<file path="src/rtl/usbdev_out_pkt_writer.sv">
// OUT packet writer: claims a free buffer, packs received bytes into 32-bit SRAM
// words and commits an RX descriptor on ACK, discarding the packet on rollback.
module usbdev_out_pkt_writer #(
    parameter int unsigned NumOutEps      = 2,
    parameter int unsigned MaxPktSizeByte = 64,
    parameter int unsigned BufW           = 5,
    parameter int unsigned SramAw         = 9,
    localparam int unsigned SizeW         = $clog2(MaxPktSizeByte) + 1
) (
    input  logic                          clk_48mhz_i,
    input  logic                          rst_ni,
    input  logic                          link_reset_i,
    input  logic [3:0]                    out_ep_current_i,
    input  logic                          out_ep_newpkt_i,
    input  logic                          out_ep_data_put_i,
    input  logic [7:0]                    out_ep_data_i,
    input  logic                          out_ep_acked_i,
    input  logic                          out_ep_rollback_i,
    input  logic [NumOutEps-1:0]          out_ep_setup_i,
    input  logic [NumOutEps-1:0]          rx_enable_i,
    output logic [NumOutEps-1:0]          out_ep_full_o,
    input  logic                          av_valid_i,
    input  logic [BufW-1:0]               av_buffer_i,
    output logic                          av_rready_o,
    output logic                          rx_wvalid_o,
    input  logic                          rx_wready_i,
    output logic [1+4+SizeW+BufW-1:0]     rx_wdata_o,
    output logic                          mem_req_o,
    input  logic                          mem_gnt_i,
    output logic [SramAw-1:0]             mem_addr_o,
    output logic [31:0]                   mem_wdata_o
);

    localparam int unsigned IdxW     = $clog2(MaxPktSizeByte / 4);
    localparam int unsigned NumWords = MaxPktSizeByte / 4;
    localparam int unsigned MaxCnt   = MaxPktSizeByte + 2;
    localparam int unsigned EpSelW   = (NumOutEps > 1) ? $clog2(NumOutEps) : 1;
    localparam int unsigned DescW    = 1 + 4 + SizeW + BufW;

    localparam logic [1:0] StIdle    = 2'd0;
    localparam logic [1:0] StCollect = 2'd1;
    localparam logic [1:0] StFlush   = 2'd2;
    localparam logic [1:0] StCommit  = 2'd3;

    logic [1:0]        state_q, state_d;
    logic [BufW-1:0]   buf_q, buf_d;
    logic [3:0]        ep_q, ep_d;
    logic [SizeW-1:0]  byte_cnt_q, byte_cnt_d;
    logic [31:0]       word_q, word_d;
    logic              flush_sent_q, flush_sent_d;
    logic              mem_req_q, mem_req_d;
    logic [SramAw-1:0] mem_addr_q, mem_addr_d;
    logic [31:0]       mem_wdata_q, mem_wdata_d;
    logic              rx_wvalid_q, rx_wvalid_d;
    logic [DescW-1:0]  rx_wdata_q, rx_wdata_d;

    logic [1:0]        lane;
    logic              idx_in_range;
    logic [SramAw-1:0] wr_addr;
    logic [SizeW-1:0]  pkt_size;
    logic              setup_sel;

    assign lane         = byte_cnt_q[1:0];
    assign idx_in_range = byte_cnt_q[SizeW-1:2] < (SizeW-2)'(NumWords);
    assign wr_addr      = SramAw'({buf_q, byte_cnt_q[IdxW+1:2]});
    // Byte count includes the two CRC16 bytes; they never count toward the size.
    assign pkt_size     = (byte_cnt_q >= SizeW'(2)) ? byte_cnt_q - SizeW'(2) : '0;

    always_comb begin
        setup_sel = 1'b0;
        if (ep_q < 4'(NumOutEps)) setup_sel = out_ep_setup_i[ep_q[EpSelW-1:0]];
    end

    assign out_ep_full_o = ~rx_enable_i |
                           {NumOutEps{~rx_wready_i | ((state_q == StIdle) & ~av_valid_i)}};

    // RX push: rx_wvalid_o holds with stable rx_wdata_o until rx_wready_i; the
    // transfer happens in that cycle, and the buffer is popped in the same cycle.
    assign rx_wvalid_o = rx_wvalid_q;
    assign rx_wdata_o  = rx_wdata_q;
    assign av_rready_o = rx_wvalid_q & rx_wready_i;
    assign mem_req_o   = mem_req_q;
    assign mem_addr_o  = mem_addr_q;
    assign mem_wdata_o = mem_wdata_q;

    always_comb begin
        state_d      = state_q;
        buf_d        = buf_q;
        ep_d         = ep_q;
        byte_cnt_d   = byte_cnt_q;
        word_d       = word_q;
        flush_sent_d = flush_sent_q;
        mem_req_d    = mem_req_q & ~mem_gnt_i;
        mem_addr_d   = mem_addr_q;
        mem_wdata_d  = mem_wdata_q;
        rx_wvalid_d  = rx_wvalid_q;
        rx_wdata_d   = rx_wdata_q;

        if (link_reset_i) begin
            state_d      = StIdle;
            flush_sent_d = 1'b0;
            rx_wvalid_d  = 1'b0;
        end else begin
            case (state_q)
                StIdle: begin
                    if (out_ep_newpkt_i && av_valid_i) begin
                        state_d    = StCollect;
                        buf_d      = av_buffer_i;
                        ep_d       = out_ep_current_i;
                        byte_cnt_d = '0;
                    end
                end
                StCollect: begin
                    if (out_ep_newpkt_i) begin
                        // Previous transaction timed out silently: start over.
                        state_d    = av_valid_i ? StCollect : StIdle;
                        buf_d      = av_buffer_i;
                        ep_d       = out_ep_current_i;
                        byte_cnt_d = '0;
                    end else if (out_ep_rollback_i) begin
                        state_d = StIdle;
                    end else if (out_ep_acked_i) begin
                        flush_sent_d = 1'b0;
                        state_d      = (lane != 2'd0 && idx_in_range) ? StFlush : StCommit;
                    end else if (out_ep_data_put_i) begin
                        byte_cnt_d = (byte_cnt_q == SizeW'(MaxCnt)) ? byte_cnt_q
                                                                    : byte_cnt_q + SizeW'(1);
                        case (lane)
                            2'd0:    word_d = {24'h0, out_ep_data_i};
                            2'd1:    word_d[15:8]  = out_ep_data_i;
                            2'd2:    word_d[23:16] = out_ep_data_i;
                            default: word_d[31:24] = out_ep_data_i;
                        endcase
                        if (lane == 2'd3 && idx_in_range) begin
                            mem_req_d   = 1'b1;
                            mem_addr_d  = wr_addr;
                            mem_wdata_d = {out_ep_data_i, word_q[23:0]};
                        end
                    end
                end
                StFlush: begin
                    if (!flush_sent_q) begin
                        if (!mem_req_d) begin
                            mem_req_d    = 1'b1;
                            mem_addr_d   = wr_addr;
                            mem_wdata_d  = word_q;
                            flush_sent_d = 1'b1;
                        end
                    end else if (mem_gnt_i) begin
                        state_d      = StCommit;
                        flush_sent_d = 1'b0;
                    end
                end
                default: begin
                    if (rx_wvalid_q && rx_wready_i) begin
                        state_d     = StIdle;
                        rx_wvalid_d = 1'b0;
                    end
                end
            endcase

            // Descriptor is raised only once no SRAM write is outstanding.
            if (state_d == StCommit && !rx_wvalid_q && !mem_req_d) begin
                rx_wvalid_d = 1'b1;
                rx_wdata_d  = {setup_sel, ep_q, pkt_size, buf_q};
            end
        end
    end

    always_ff @(posedge clk_48mhz_i or negedge rst_ni) begin
        if (!rst_ni) begin
            state_q      <= StIdle;
            buf_q        <= '0;
            ep_q         <= '0;
            byte_cnt_q   <= '0;
            word_q       <= '0;
            flush_sent_q <= 1'b0;
            mem_req_q    <= 1'b0;
            mem_addr_q   <= '0;
            mem_wdata_q  <= '0;
            rx_wvalid_q  <= 1'b0;
            rx_wdata_q   <= '0;
        end else begin
            state_q      <= state_d;
            buf_q        <= buf_d;
            ep_q         <= ep_d;
            byte_cnt_q   <= byte_cnt_d;
            word_q       <= word_d;
            flush_sent_q <= flush_sent_d;
            mem_req_q    <= mem_req_d;
            mem_addr_q   <= mem_addr_d;
            mem_wdata_q  <= mem_wdata_d;
            rx_wvalid_q  <= rx_wvalid_d;
            rx_wdata_q   <= rx_wdata_d;
        end
    end

endmodule
</file>
<file path="config.mk">
export PLATFORM = asap7
export DESIGN_NAME = usbdev_out_pkt_writer
export DESIGN_NICKNAME = d
export VERILOG_FILES = /design/src/rtl/usbdev_out_pkt_writer.sv
export SDC_FILE = /design/constraint.sdc
export NUM_CORES = 1
export LEC_CHECK = 0
export BUFFER_PORTS_ARGS = -buffer_cell BUFx2_ASAP7_75t_R
export CAP_MARGIN = 20
export CORE_ASPECT_RATIO = 0.9
export CORE_MARGIN = 1.5
export CORE_UTILIZATION = 45
export CORNER = TC
export CTS_BUF_LIST = BUFx16f_ASAP7_75t_R
export DETAILED_ROUTE_END_ITERATION = 8
export GPL_ROUTABILITY_DRIVEN = 0
export GPL_TIMING_DRIVEN = 0
export MAX_ROUTING_LAYER = M5
export PLACE_DENSITY = 0.66
export SYNTH_ARGS = -nofsm -noshare
export SYNTH_HDL_FRONTEND = slang
export SYNTH_SLANG_ARGS = --single-unit
</file>
<file path="constraint.sdc">
# times in ps, capacitances in fF
create_clock -name clk_48mhz_i -period 670 [get_ports clk_48mhz_i]
set_clock_uncertainty 5 [all_clocks]
set_input_delay 134 -clock clk_48mhz_i [delete_from_list [all_inputs] [get_ports clk_48mhz_i]]
set_output_delay 134 -clock clk_48mhz_i [all_outputs]
set_load 10 [all_outputs]
</file>
# == After elaboration in Yosys (flattened, before gate mapping) ==
# Index checks and enable logic that the tools add are counted.
# word_totals
reg_bits,111
in_bits,31
output_inout_bits,63
word_cells,156
# classes
n_addsub,2
magnitude_cmp,4
eq_ne,24
mux,69
bitwise,14
n_reduce_logical,29
# op_table
cell,count
32-bit 2-to-1 mux,7
32-bit one-hot mux with 2 select lines,1
9-bit 2-to-1 mux,7
7-bit 2-to-1 mux,7
8-bit one-hot mux with 2 select lines,3
7-bit AND reduction,5
1-bit 2-to-1 mux,24
3-bit inequality test (second input constant),7
2-bit 2-to-1 mux,9
9-bit one-hot mux with 2 select lines,1
2-bit inequality test (second input constant),8
7-bit one-hot mux with 2 select lines,1
5-bit 2-to-1 mux,2
5-bit one-hot mux with 2 select lines,1
2-bit nonzero test,5
9-bit AND reduction,1
2-bit equality test (second input constant),4
4-bit 2-to-1 mux,2
1-bit inverter,8
4-bit one-hot mux with 2 select lines,1
4-bit AND reduction,2
7-bit by 1-bit adder with 7-bit output (second input constant),1
7-bit equality test (second input constant),1
7-bit by 2-bit >= comparator with 1-bit output (second input constant),1
other kinds (20),33

# == Depth between registers and ports, before layout ==
# Gate-level depths: netlist (run 1).
# depth
depth_word,13
mapped_depth,9
depth_no_buf,6

# == Worst setup path before layout (run 1) ==
# No wires, ideal clock.
# synth_path
path_kind,input-to-reg
startpoint,in link_reset_i
endpoint,reg word_q[5]
setup_ps,18.9
arrival_ps,367.6
required_ps,646.1
path_slack_ps,278.6
path_stages,7
n_path_buf,2
path_cell_list,BUFx2 OR4x1 NOR3x2 NAND2x1 BUFx2 NAND2x1 OA21x2
# synth_via
elab_chain_len,2
# synth_lines
item,line_no,source
"start, declared",12,"input logic link_reset_i,"
1-bit inverter (no source line),--,
7-bit AND reduction (no source line),--,
"end signal, assigned",188,word_q <= word_d;
"end, declared",49,"logic [31:0] word_q, word_d;"
# No other way between the ends.
# A chain may end at the register's enable or synchronous reset.

# == Final worst setup path (run 1) ==
# layout_path
startpoint,reg state_q[0]
endpoint,out out_ep_full_o[1]
# layout_via
elab_chain_len,4
# layout_lines
item,line_no,source
"start, declared",45,"logic [1:0] state_q, state_d;"
"start signal, assigned",172,state_q <= StIdle;
"start signal, assigned",184,state_q <= state_d;
2-bit zero test,75,{NumOutEps{~rx_wready_i | ((state_q == StIdle) & ~av_valid_i)}};
1-bit bitwise AND,75,
1-bit bitwise OR,75,
2-bit bitwise OR,74,assign out_ep_full_o = ~rx_enable_i |
"end, declared",21,"output logic [NumOutEps-1:0] out_ep_full_o,"
# No other way between the ends.

==> results.toml, run 1 <==
[run_status]
status = "completed"

[place]
dp_hpwl_um = 1238
io_buffers = 92

[synth]
ys_types = 33
synthFlopType = "DFFASRHQNx1"
ys_warn_count = 1
synth_seq_cells = 111
seq_area_frac_synth_pct = 54.04
synth_area_um2 = 77.86
synthArstFlopShare_pct = 100.0
synthCells = 529
syn_area_per_cell_um2 = 0.1472

[final_layout]
nets = 775
multi_input_area_um2 = 28.59
drive_gt1_share_pct = 28.70
areaGrowthSynthToFinish_pct = 24.05
final_core_util_pct = 57.50
fillCellCount = 969
n_antenna_cell = 0
regArea_um2 = 42.08

[sta]
fin_tns_setup_ps = 0
holdWs_ps = 52.62
max_freq_mhz = 2378
worst_pin_slew_ps = 81.94
finalCriticalPeriod_ps = 420.4
finalCritPeriodShare_pct = 62.75
hold_viol = 0
final_max_slew_viol_count = 0
rsz0062_at_grt = "false"
slew-limit-headroom_pct = 74.39
setup_viol = 0

[routing]
vias = 5419
drc = 0
detail_route.iter0.violations = 109
ant_nets = 0
route.m4.wl_um = 120
wire_per_inst_um = 1.924
wl_m2_um = 681
routed_wl_um = 1614
avgViaCountPerCell = 6.459
routed-wl-m3_um = 724
drt_first_pass_iters = 3

[cts]
cts_tree = "built"
numCtsBuffers = 9
hold_buffers = 0
clockBufferDepth = 2
cts_resized = 0
ctsRootBufferMaster = "BUFx16f"
clkTransAtPathRegs_ps = 13
clkSinkCount = 111
clk-insertion-delay-late_ps = 50
post-cts-setup-buffers = 0
htreeDepth = 3

[grt]
grtUsageTotal_pct = 9.977
grt_pass1_wl_um = 2587
grt_pass1_vias = 5134
grt_max_degree = 48
overflow = 0

[pwr]
vdd_drop_max_v = 0.001929
p_per_area_nw_per_um2 = 6688
cellLeakagePower_nw = 71.14

[die]
coreArea_um2 = 168.0
initial_core_util_pct = 46.35
die_area_um2 = 261.1
die_h_um = 15.48
die_w_um = 16.87
row_count = 45
ios = 94

[min_path]
hp-class = "reg2reg"

[setup_path]
critPathMaxFanout = 10
cp-end-kind = "output pin"
required_ps = 531
crit_type = "reg2out"
critPathArrivalTime_ps = 281
worstSetupStartpointType = "flip-flop"

[flow_run]
maxCapViolCount = 0
-- layout by cell type, fill, tap and decap left out, types with 2 or more instances in the layout --
master / netlist / layout
BUFx2: 20 / 111
AO22x1: 8 / 8
OA21x2: 49 / 49
AND2x2: 4 / 4
OR4x1: 3 / 3
BUFx6f: 3 / 3
TIEHIx1: 1 / 111
AND3x1: 24 / 24
AO32x1: 9 / 9
BUFx3: 3 / 4
AO21x1: 36 / 36
INVx2: 1 / 2
INVx4: 0 / 2
OR3x1: 20 / 20
OA211x2: 13 / 13
OAI21x1: 13 / 13
NAND2x1: 47 / 47
BUFx16f: 0 / 9
XNOR2x2: 2 / 2
BUFx24: 0 / 2
INVx1: 104 / 105
DFFASRHQNx1: 111 / 111
AOI21x1: 23 / 23
OR2x2: 4 / 4
AND4x1: 7 / 7
NOR2x1: 14 / 14
-- report_power, final --
group          internal, mW  switching [mW]
sequential            0.213          0.0196
combinational        0.0706           0.166
clock                0.0973          0.0786
-- critical path: stages (launching register included) --
cell         delay, ps
DFFASRHQNx1         81
BUFx2               44
NAND2x1             29
OA21x2              31
NAND2x1              9
BUFx2               35
-- cell type report --
cell class | count | area share (%)
sequential | 111 | 43.57
inverter | 105 | 4.771
timing repair buffer | 94 | 7.865
multi-input combinational | 284 | 29.60
clock buffer | 9 | 2.989
tap | 90 | 2.717
tie | 111 | 5.027
buffer | 28 | 2.627
clock inverter | 7 | 0.8303
-- final timing paths --
| path | cells past startpoint | start | slack (ps) | to |
|---|---|---|---|---|
| worst max-delay path | 5 | state_q[0] | 250 | out_ep_full_o[1] |
| worst min-delay path | 1 | rx_wdata_o[14] | 53 | rx_wdata_o[14] |
| worst max register to register | 7 | state_q[1] | 313 | word_q[5] |
| worst min register to register | 1 | rx_wdata_o[14] | 53 | rx_wdata_o[14] |
| max in group asynchronous | 2 | rst_ni | 489 | mem_wdata_o[7] |
| min in group asynchronous | 1 | rst_ni | 85 | state_q[1] |
-- metrics by stage --
step                      std cells  worst slack [ps]  power [mW]  instance area (µm²)
after floorplan                 639             278.6      0.4203                82.67
after global placement          821             252.3      0.4723                92.00
after detailed placement        823             251.5      0.4749                92.89
after CTS                       839             245.9      0.6500                96.58
after global routing            839             235.9      0.6651                96.58
final                           839             249.6      0.6459                96.58
-- cells by family (layout without fill, tap and decap cells) --
family,Yosys count,in the layout,synth area share [%]
AO/OA/AOI/OAI,153,153,21.03
buffers and inverters,133,243,9.176
AND/OR/NAND/NOR,128,128,15.07
flip-flops,111,111,54.04
XOR/XNOR,3,3,0.6180
other,1,111,0.05618
-- layer usage --
metal	GRT usage, %	share of wire [%]
M2	19.32	42
M3	13.69	45
M4	1.597	7.4
M5	3.282	5.4
M6	-	0
M7	-	0
-- cells in the mapped netlist, types with 4 or more instances --
cell / count / area [µm²]
INVx1: 104 / 4.549
DFFASRHQNx1: 111 / 42.08
AND2x2: 4 / 0.3499
OAI21x1: 13 / 1.516
NAND2x1: 47 / 4.112
AO32x1: 9 / 1.050
AND3x1: 24 / 2.100
AO21x1: 36 / 3.149
OR2x2: 4 / 0.3499
OR3x1: 20 / 1.750
OA211x2: 13 / 1.516
AOI21x1: 23 / 2.683
AND4x1: 7 / 0.7144
OA21x2: 49 / 5.001
AO22x1: 8 / 1.050
BUFx2: 20 / 1.458
NOR2x1: 14 / 1.225
-- sequential cells by signal, summed over array words and instances, names as in the netlist --
| signal | flops |
|---|---|
| word_q | 32 |
| rx_wvalid_o | 1 |
| byte_cnt_q | 7 |
| mem_req_o | 1 |
| mem_wdata_o | 32 |
| rx_wdata_o | 17 |
| mem_addr_o | 9 |
| buf_q | 5 |
| state_q | 2 |
| ep_q | 4 |
| flush_sent_q | 1 |
Note: power is estimated with default switching activity, not from simulation.
==> inputs of run 2 (changes only) <==
--- a/config.mk
+++ b/config.mk
@@ -5,6 +5,7 @@
 export SDC_FILE = /design/constraint.sdc
 export NUM_CORES = 1
 export LEC_CHECK = 0
+export ABC_AREA = 1
 export BUFFER_PORTS_ARGS = -buffer_cell BUFx2_ASAP7_75t_R
 export CAP_MARGIN = 20
 export CORE_ASPECT_RATIO = 0.9
@@ -16,7 +17,7 @@
 export GPL_ROUTABILITY_DRIVEN = 0
 export GPL_TIMING_DRIVEN = 0
 export MAX_ROUTING_LAYER = M5
-export PLACE_DENSITY = 0.66
+export PLACE_DENSITY = 0.68
 export SYNTH_ARGS = -nofsm -noshare
 export SYNTH_HDL_FRONTEND = slang
 export SYNTH_SLANG_ARGS = --single-unit
==> constraint.sdc (replaced) <==
# times in ps, capacitances in fF
create_clock -name clk_48mhz_i -period 370 [get_ports clk_48mhz_i]
set_clock_uncertainty 5 [all_clocks]
set_input_delay 74 -clock clk_48mhz_i [delete_from_list [all_inputs] [get_ports clk_48mhz_i]]
set_output_delay 74 -clock clk_48mhz_i [all_outputs]
set_load 10 [all_outputs]
==> run 2 against run 1 <==
- global-route usage is 0.40 points lower
- routed wire length is 6.8% higher
- hold slack got worse by 24 ps
- utilization shrank 1.2 points
- critical path depth increased by 1
- cell area increased by 11%
- total power is 43% higher
- register-to-register slack got worse by 260 ps
- critical endpoint unchanged
- largest cell class unchanged
- largest power group is now the clock network
- highest routed layer unchanged
==> results.toml, run 2 <==
[run_status]
status = "completed"

[pwr]
vdd_drop_max_v = 0.003328
cellLeakagePower_nw = 79.55
p_per_area_nw_per_um2 = 8598

[routing]
detail_route.iter0.violations = 92
drc = 0
vias = 5796
drt_first_pass_iters = 4
avgViaCountPerCell = 6.348
wire_per_inst_um = 1.887
ant_nets = 0
routed_wl_um = 1723

[cts]
clk-insertion-delay-late_ps = 50
post-cts-setup-buffers = 0
clkTransAtPathRegs_ps = 14
hold_buffers = 0
clockBufferDepth = 2
cts_tree = "built"
numCtsBuffers = 9
cts_resized = 0
ctsRootBufferMaster = "BUFx16f"
htreeDepth = 3
clkSinkCount = 111

[final_layout]
drive_gt1_share_pct = 23.38
n_antenna_cell = 0
final_cells = 913
fillCellCount = 1011
nets = 843
multi_input_area_um2 = 37.43
layout.cells.most_common = "OAI21x1"
regArea_um2 = 42.08
layout_common_cells = "OAI21x1, DFFASRHQNx1, TIEHIx1, BUFx2, INVx1"
areaGrowthSynthToFinish_pct = 21.62

[die]
die_area_um2 = 288.7
row_count = 48
die_w_um = 17.75
initial_core_util_pct = 46.26
coreArea_um2 = 190.4
die_h_um = 16.27
ios = 94

[sta]
fin_tns_setup_ps = 0
finalCriticalPeriod_ps = 329.1
max_freq_mhz = 3038
hold_viol = 0
holdWs_ps = 29.00
rsz0062_at_grt = "false"
slew-limit-headroom_pct = 66.10
final_max_slew_viol_count = 0
finalCritPeriodShare_pct = 88.96
worst_pin_slew_ps = 108.5
setup_viol = 0

[synth]
synthFlopType = "DFFASRHQNx1"
synthArstFlopShare_pct = 100.0
ys_types = 28
seq_area_frac_synth_pct = 47.78
synthCells = 597
yosys.area.top_type = "DFFASRHQNx1"
synth_seq_cells = 111
synth_most_common_cell = "OAI21x1"
synth_top_area_share_pct = 47.78
synth_area_um2 = 88.06
synth_common_cells = "OAI21x1, DFFASRHQNx1, INVx1, NAND2x1, AO21x1"
synth.area.top_cells = "DFFASRHQNx1, OAI21x1, INVx1, NAND2x1, NAND3x1"
syn_area_per_cell_um2 = 0.1475
ys_warn_count = 1

[setup_path]
worstSetupStartpoint = "state_q[1]"
crit_path_max_incr_delay_ps = 58
crit_type = "reg2out"
critPathArrivalTime_ps = 250
reg2reg_to = "rx_wdata_o[11]"
cp-end-kind = "output pin"
crit_chain = "BUFx6f -> INVx2 -> OR3x1 -> AND2x2 -> NAND2x1 -> BUFx2"
ff2ff_setup_slack_ps = 50
crit_slowest_cell = "DFFASRHQNx1"
worstSetupStartpointType = "flip-flop"
endpoint = "out_ep_full_o[1]"
critPathMaxFanout = 5
r2r_start = "state_q[0]"
required_ps = 291
rr_worst_depth = 10

[grt]
use_m4_pct = 2.172
use_m2_pct = 16.67
grt_max_degree = 46
grt-busiest-layer = "M2"
grt_pass1_wl_um = 2800
grt.m3_usage_pct = 15.17
grtUsageTotal_pct = 9.580
grt_pass1_vias = 5490
overflow = 0

[flow_run]
maxCapViolCount = 0

[place]
placed_cells = 897
dp_hpwl_um = 1337
io_buffers = 92

[min_path]
hp-class = "in2async"
## run 2: changes by cell type after synthesis, sizes merged, moves of 14 or more
cell	change
OAI21	+102
OA21	-38
NAND3	+21
NOR2	+16
OR3	-15
NAND2	+14
## run 2: final cells by class
class | instances | area share [%]
Sequential cell | 111 | 39.29
Multi-Input combinational cell | 339 | 34.94
Timing Repair Buffer | 94 | 6.983
Inverter | 110 | 4.588
Tie cell | 111 | 4.533
Buffer | 36 | 3.362
Clock buffer | 9 | 2.695
Tap cell | 96 | 2.614
Clock inverter | 7 | 0.9937
## run 2: cell families after synthesis
kind of cell	Yosys count	share of synthesized area, %
compound gates	189	24.19
other cells	1	0.04967
simple gates	147	17.76
xor+xnor	3	0.5464
flops	111	47.78
buf+inv	146	9.669
## run 2: worst min-delay path by stage
| stage | from | to | cells past startpoint | slack, ps |
|---|---|---|---|---|
| 2_1_floorplan | rst_ni | buf_q[0] | 0 | 48 |
| 3_3_place_gp | word_q[11] | mem_wdata_o[11] | 1 | 51 |
| 3_5_place_dp | word_q[21] | mem_wdata_o[21] | 1 | 51 |
| 4_1_cts | rst_ni | mem_wdata_o[13] | 1 | 30 |
| 5_1_grt | rst_ni | mem_wdata_o[13] | 1 | 31 |
| 6_report | rst_ni | mem_wdata_o[13] | 1 | 29 |
## run 2: critical path, delay by kind of cell, from the launching register on
kind | cells | cell delay (ps)
buf+inv | 3 | 76
flops | 1 | 58
simple gates | 3 | 64
## run 2: power by group
group / leakage [nW] / internal, mW / switching, mW / total, mW
Combinational: 56.6 / 0.0747 / 0.204 / 0.278
Sequential: 17.5 / 0.300 / 0.0174 / 0.318
Clock: 5.44 / 0.179 / 0.146 / 0.325
Total: 79.5 / 0.554 / 0.367 / 0.921
## run 2: per-stage QoR
stage / util, % / power [mW] / area, µm² / setup WS [ps]
2_1_floorplan: - / 0.5420 / 92.87 / 57.53
3_3_place_gp: 53.78 / 0.5986 / 102.4 / 32.12
3_5_place_dp: 54.19 / 0.6035 / 103.2 / 25.09
4_1_cts: 56.27 / 0.9283 / 107.1 / 40.67
5_1_grt: 56.27 / 0.9495 / 107.1 / 35.23
6_report: 56.27 / 0.9209 / 107.1 / 40.85
## run 2: routing by layer
layer | vias to the layer above | routed length (µm)
M1 | 2220 | -
M2 | 3226 | 673
M3 | 295 | 863
M4 | 55 | 130
M5 | 0 | 56
M6 | 0 | 0
M7 | - | 0
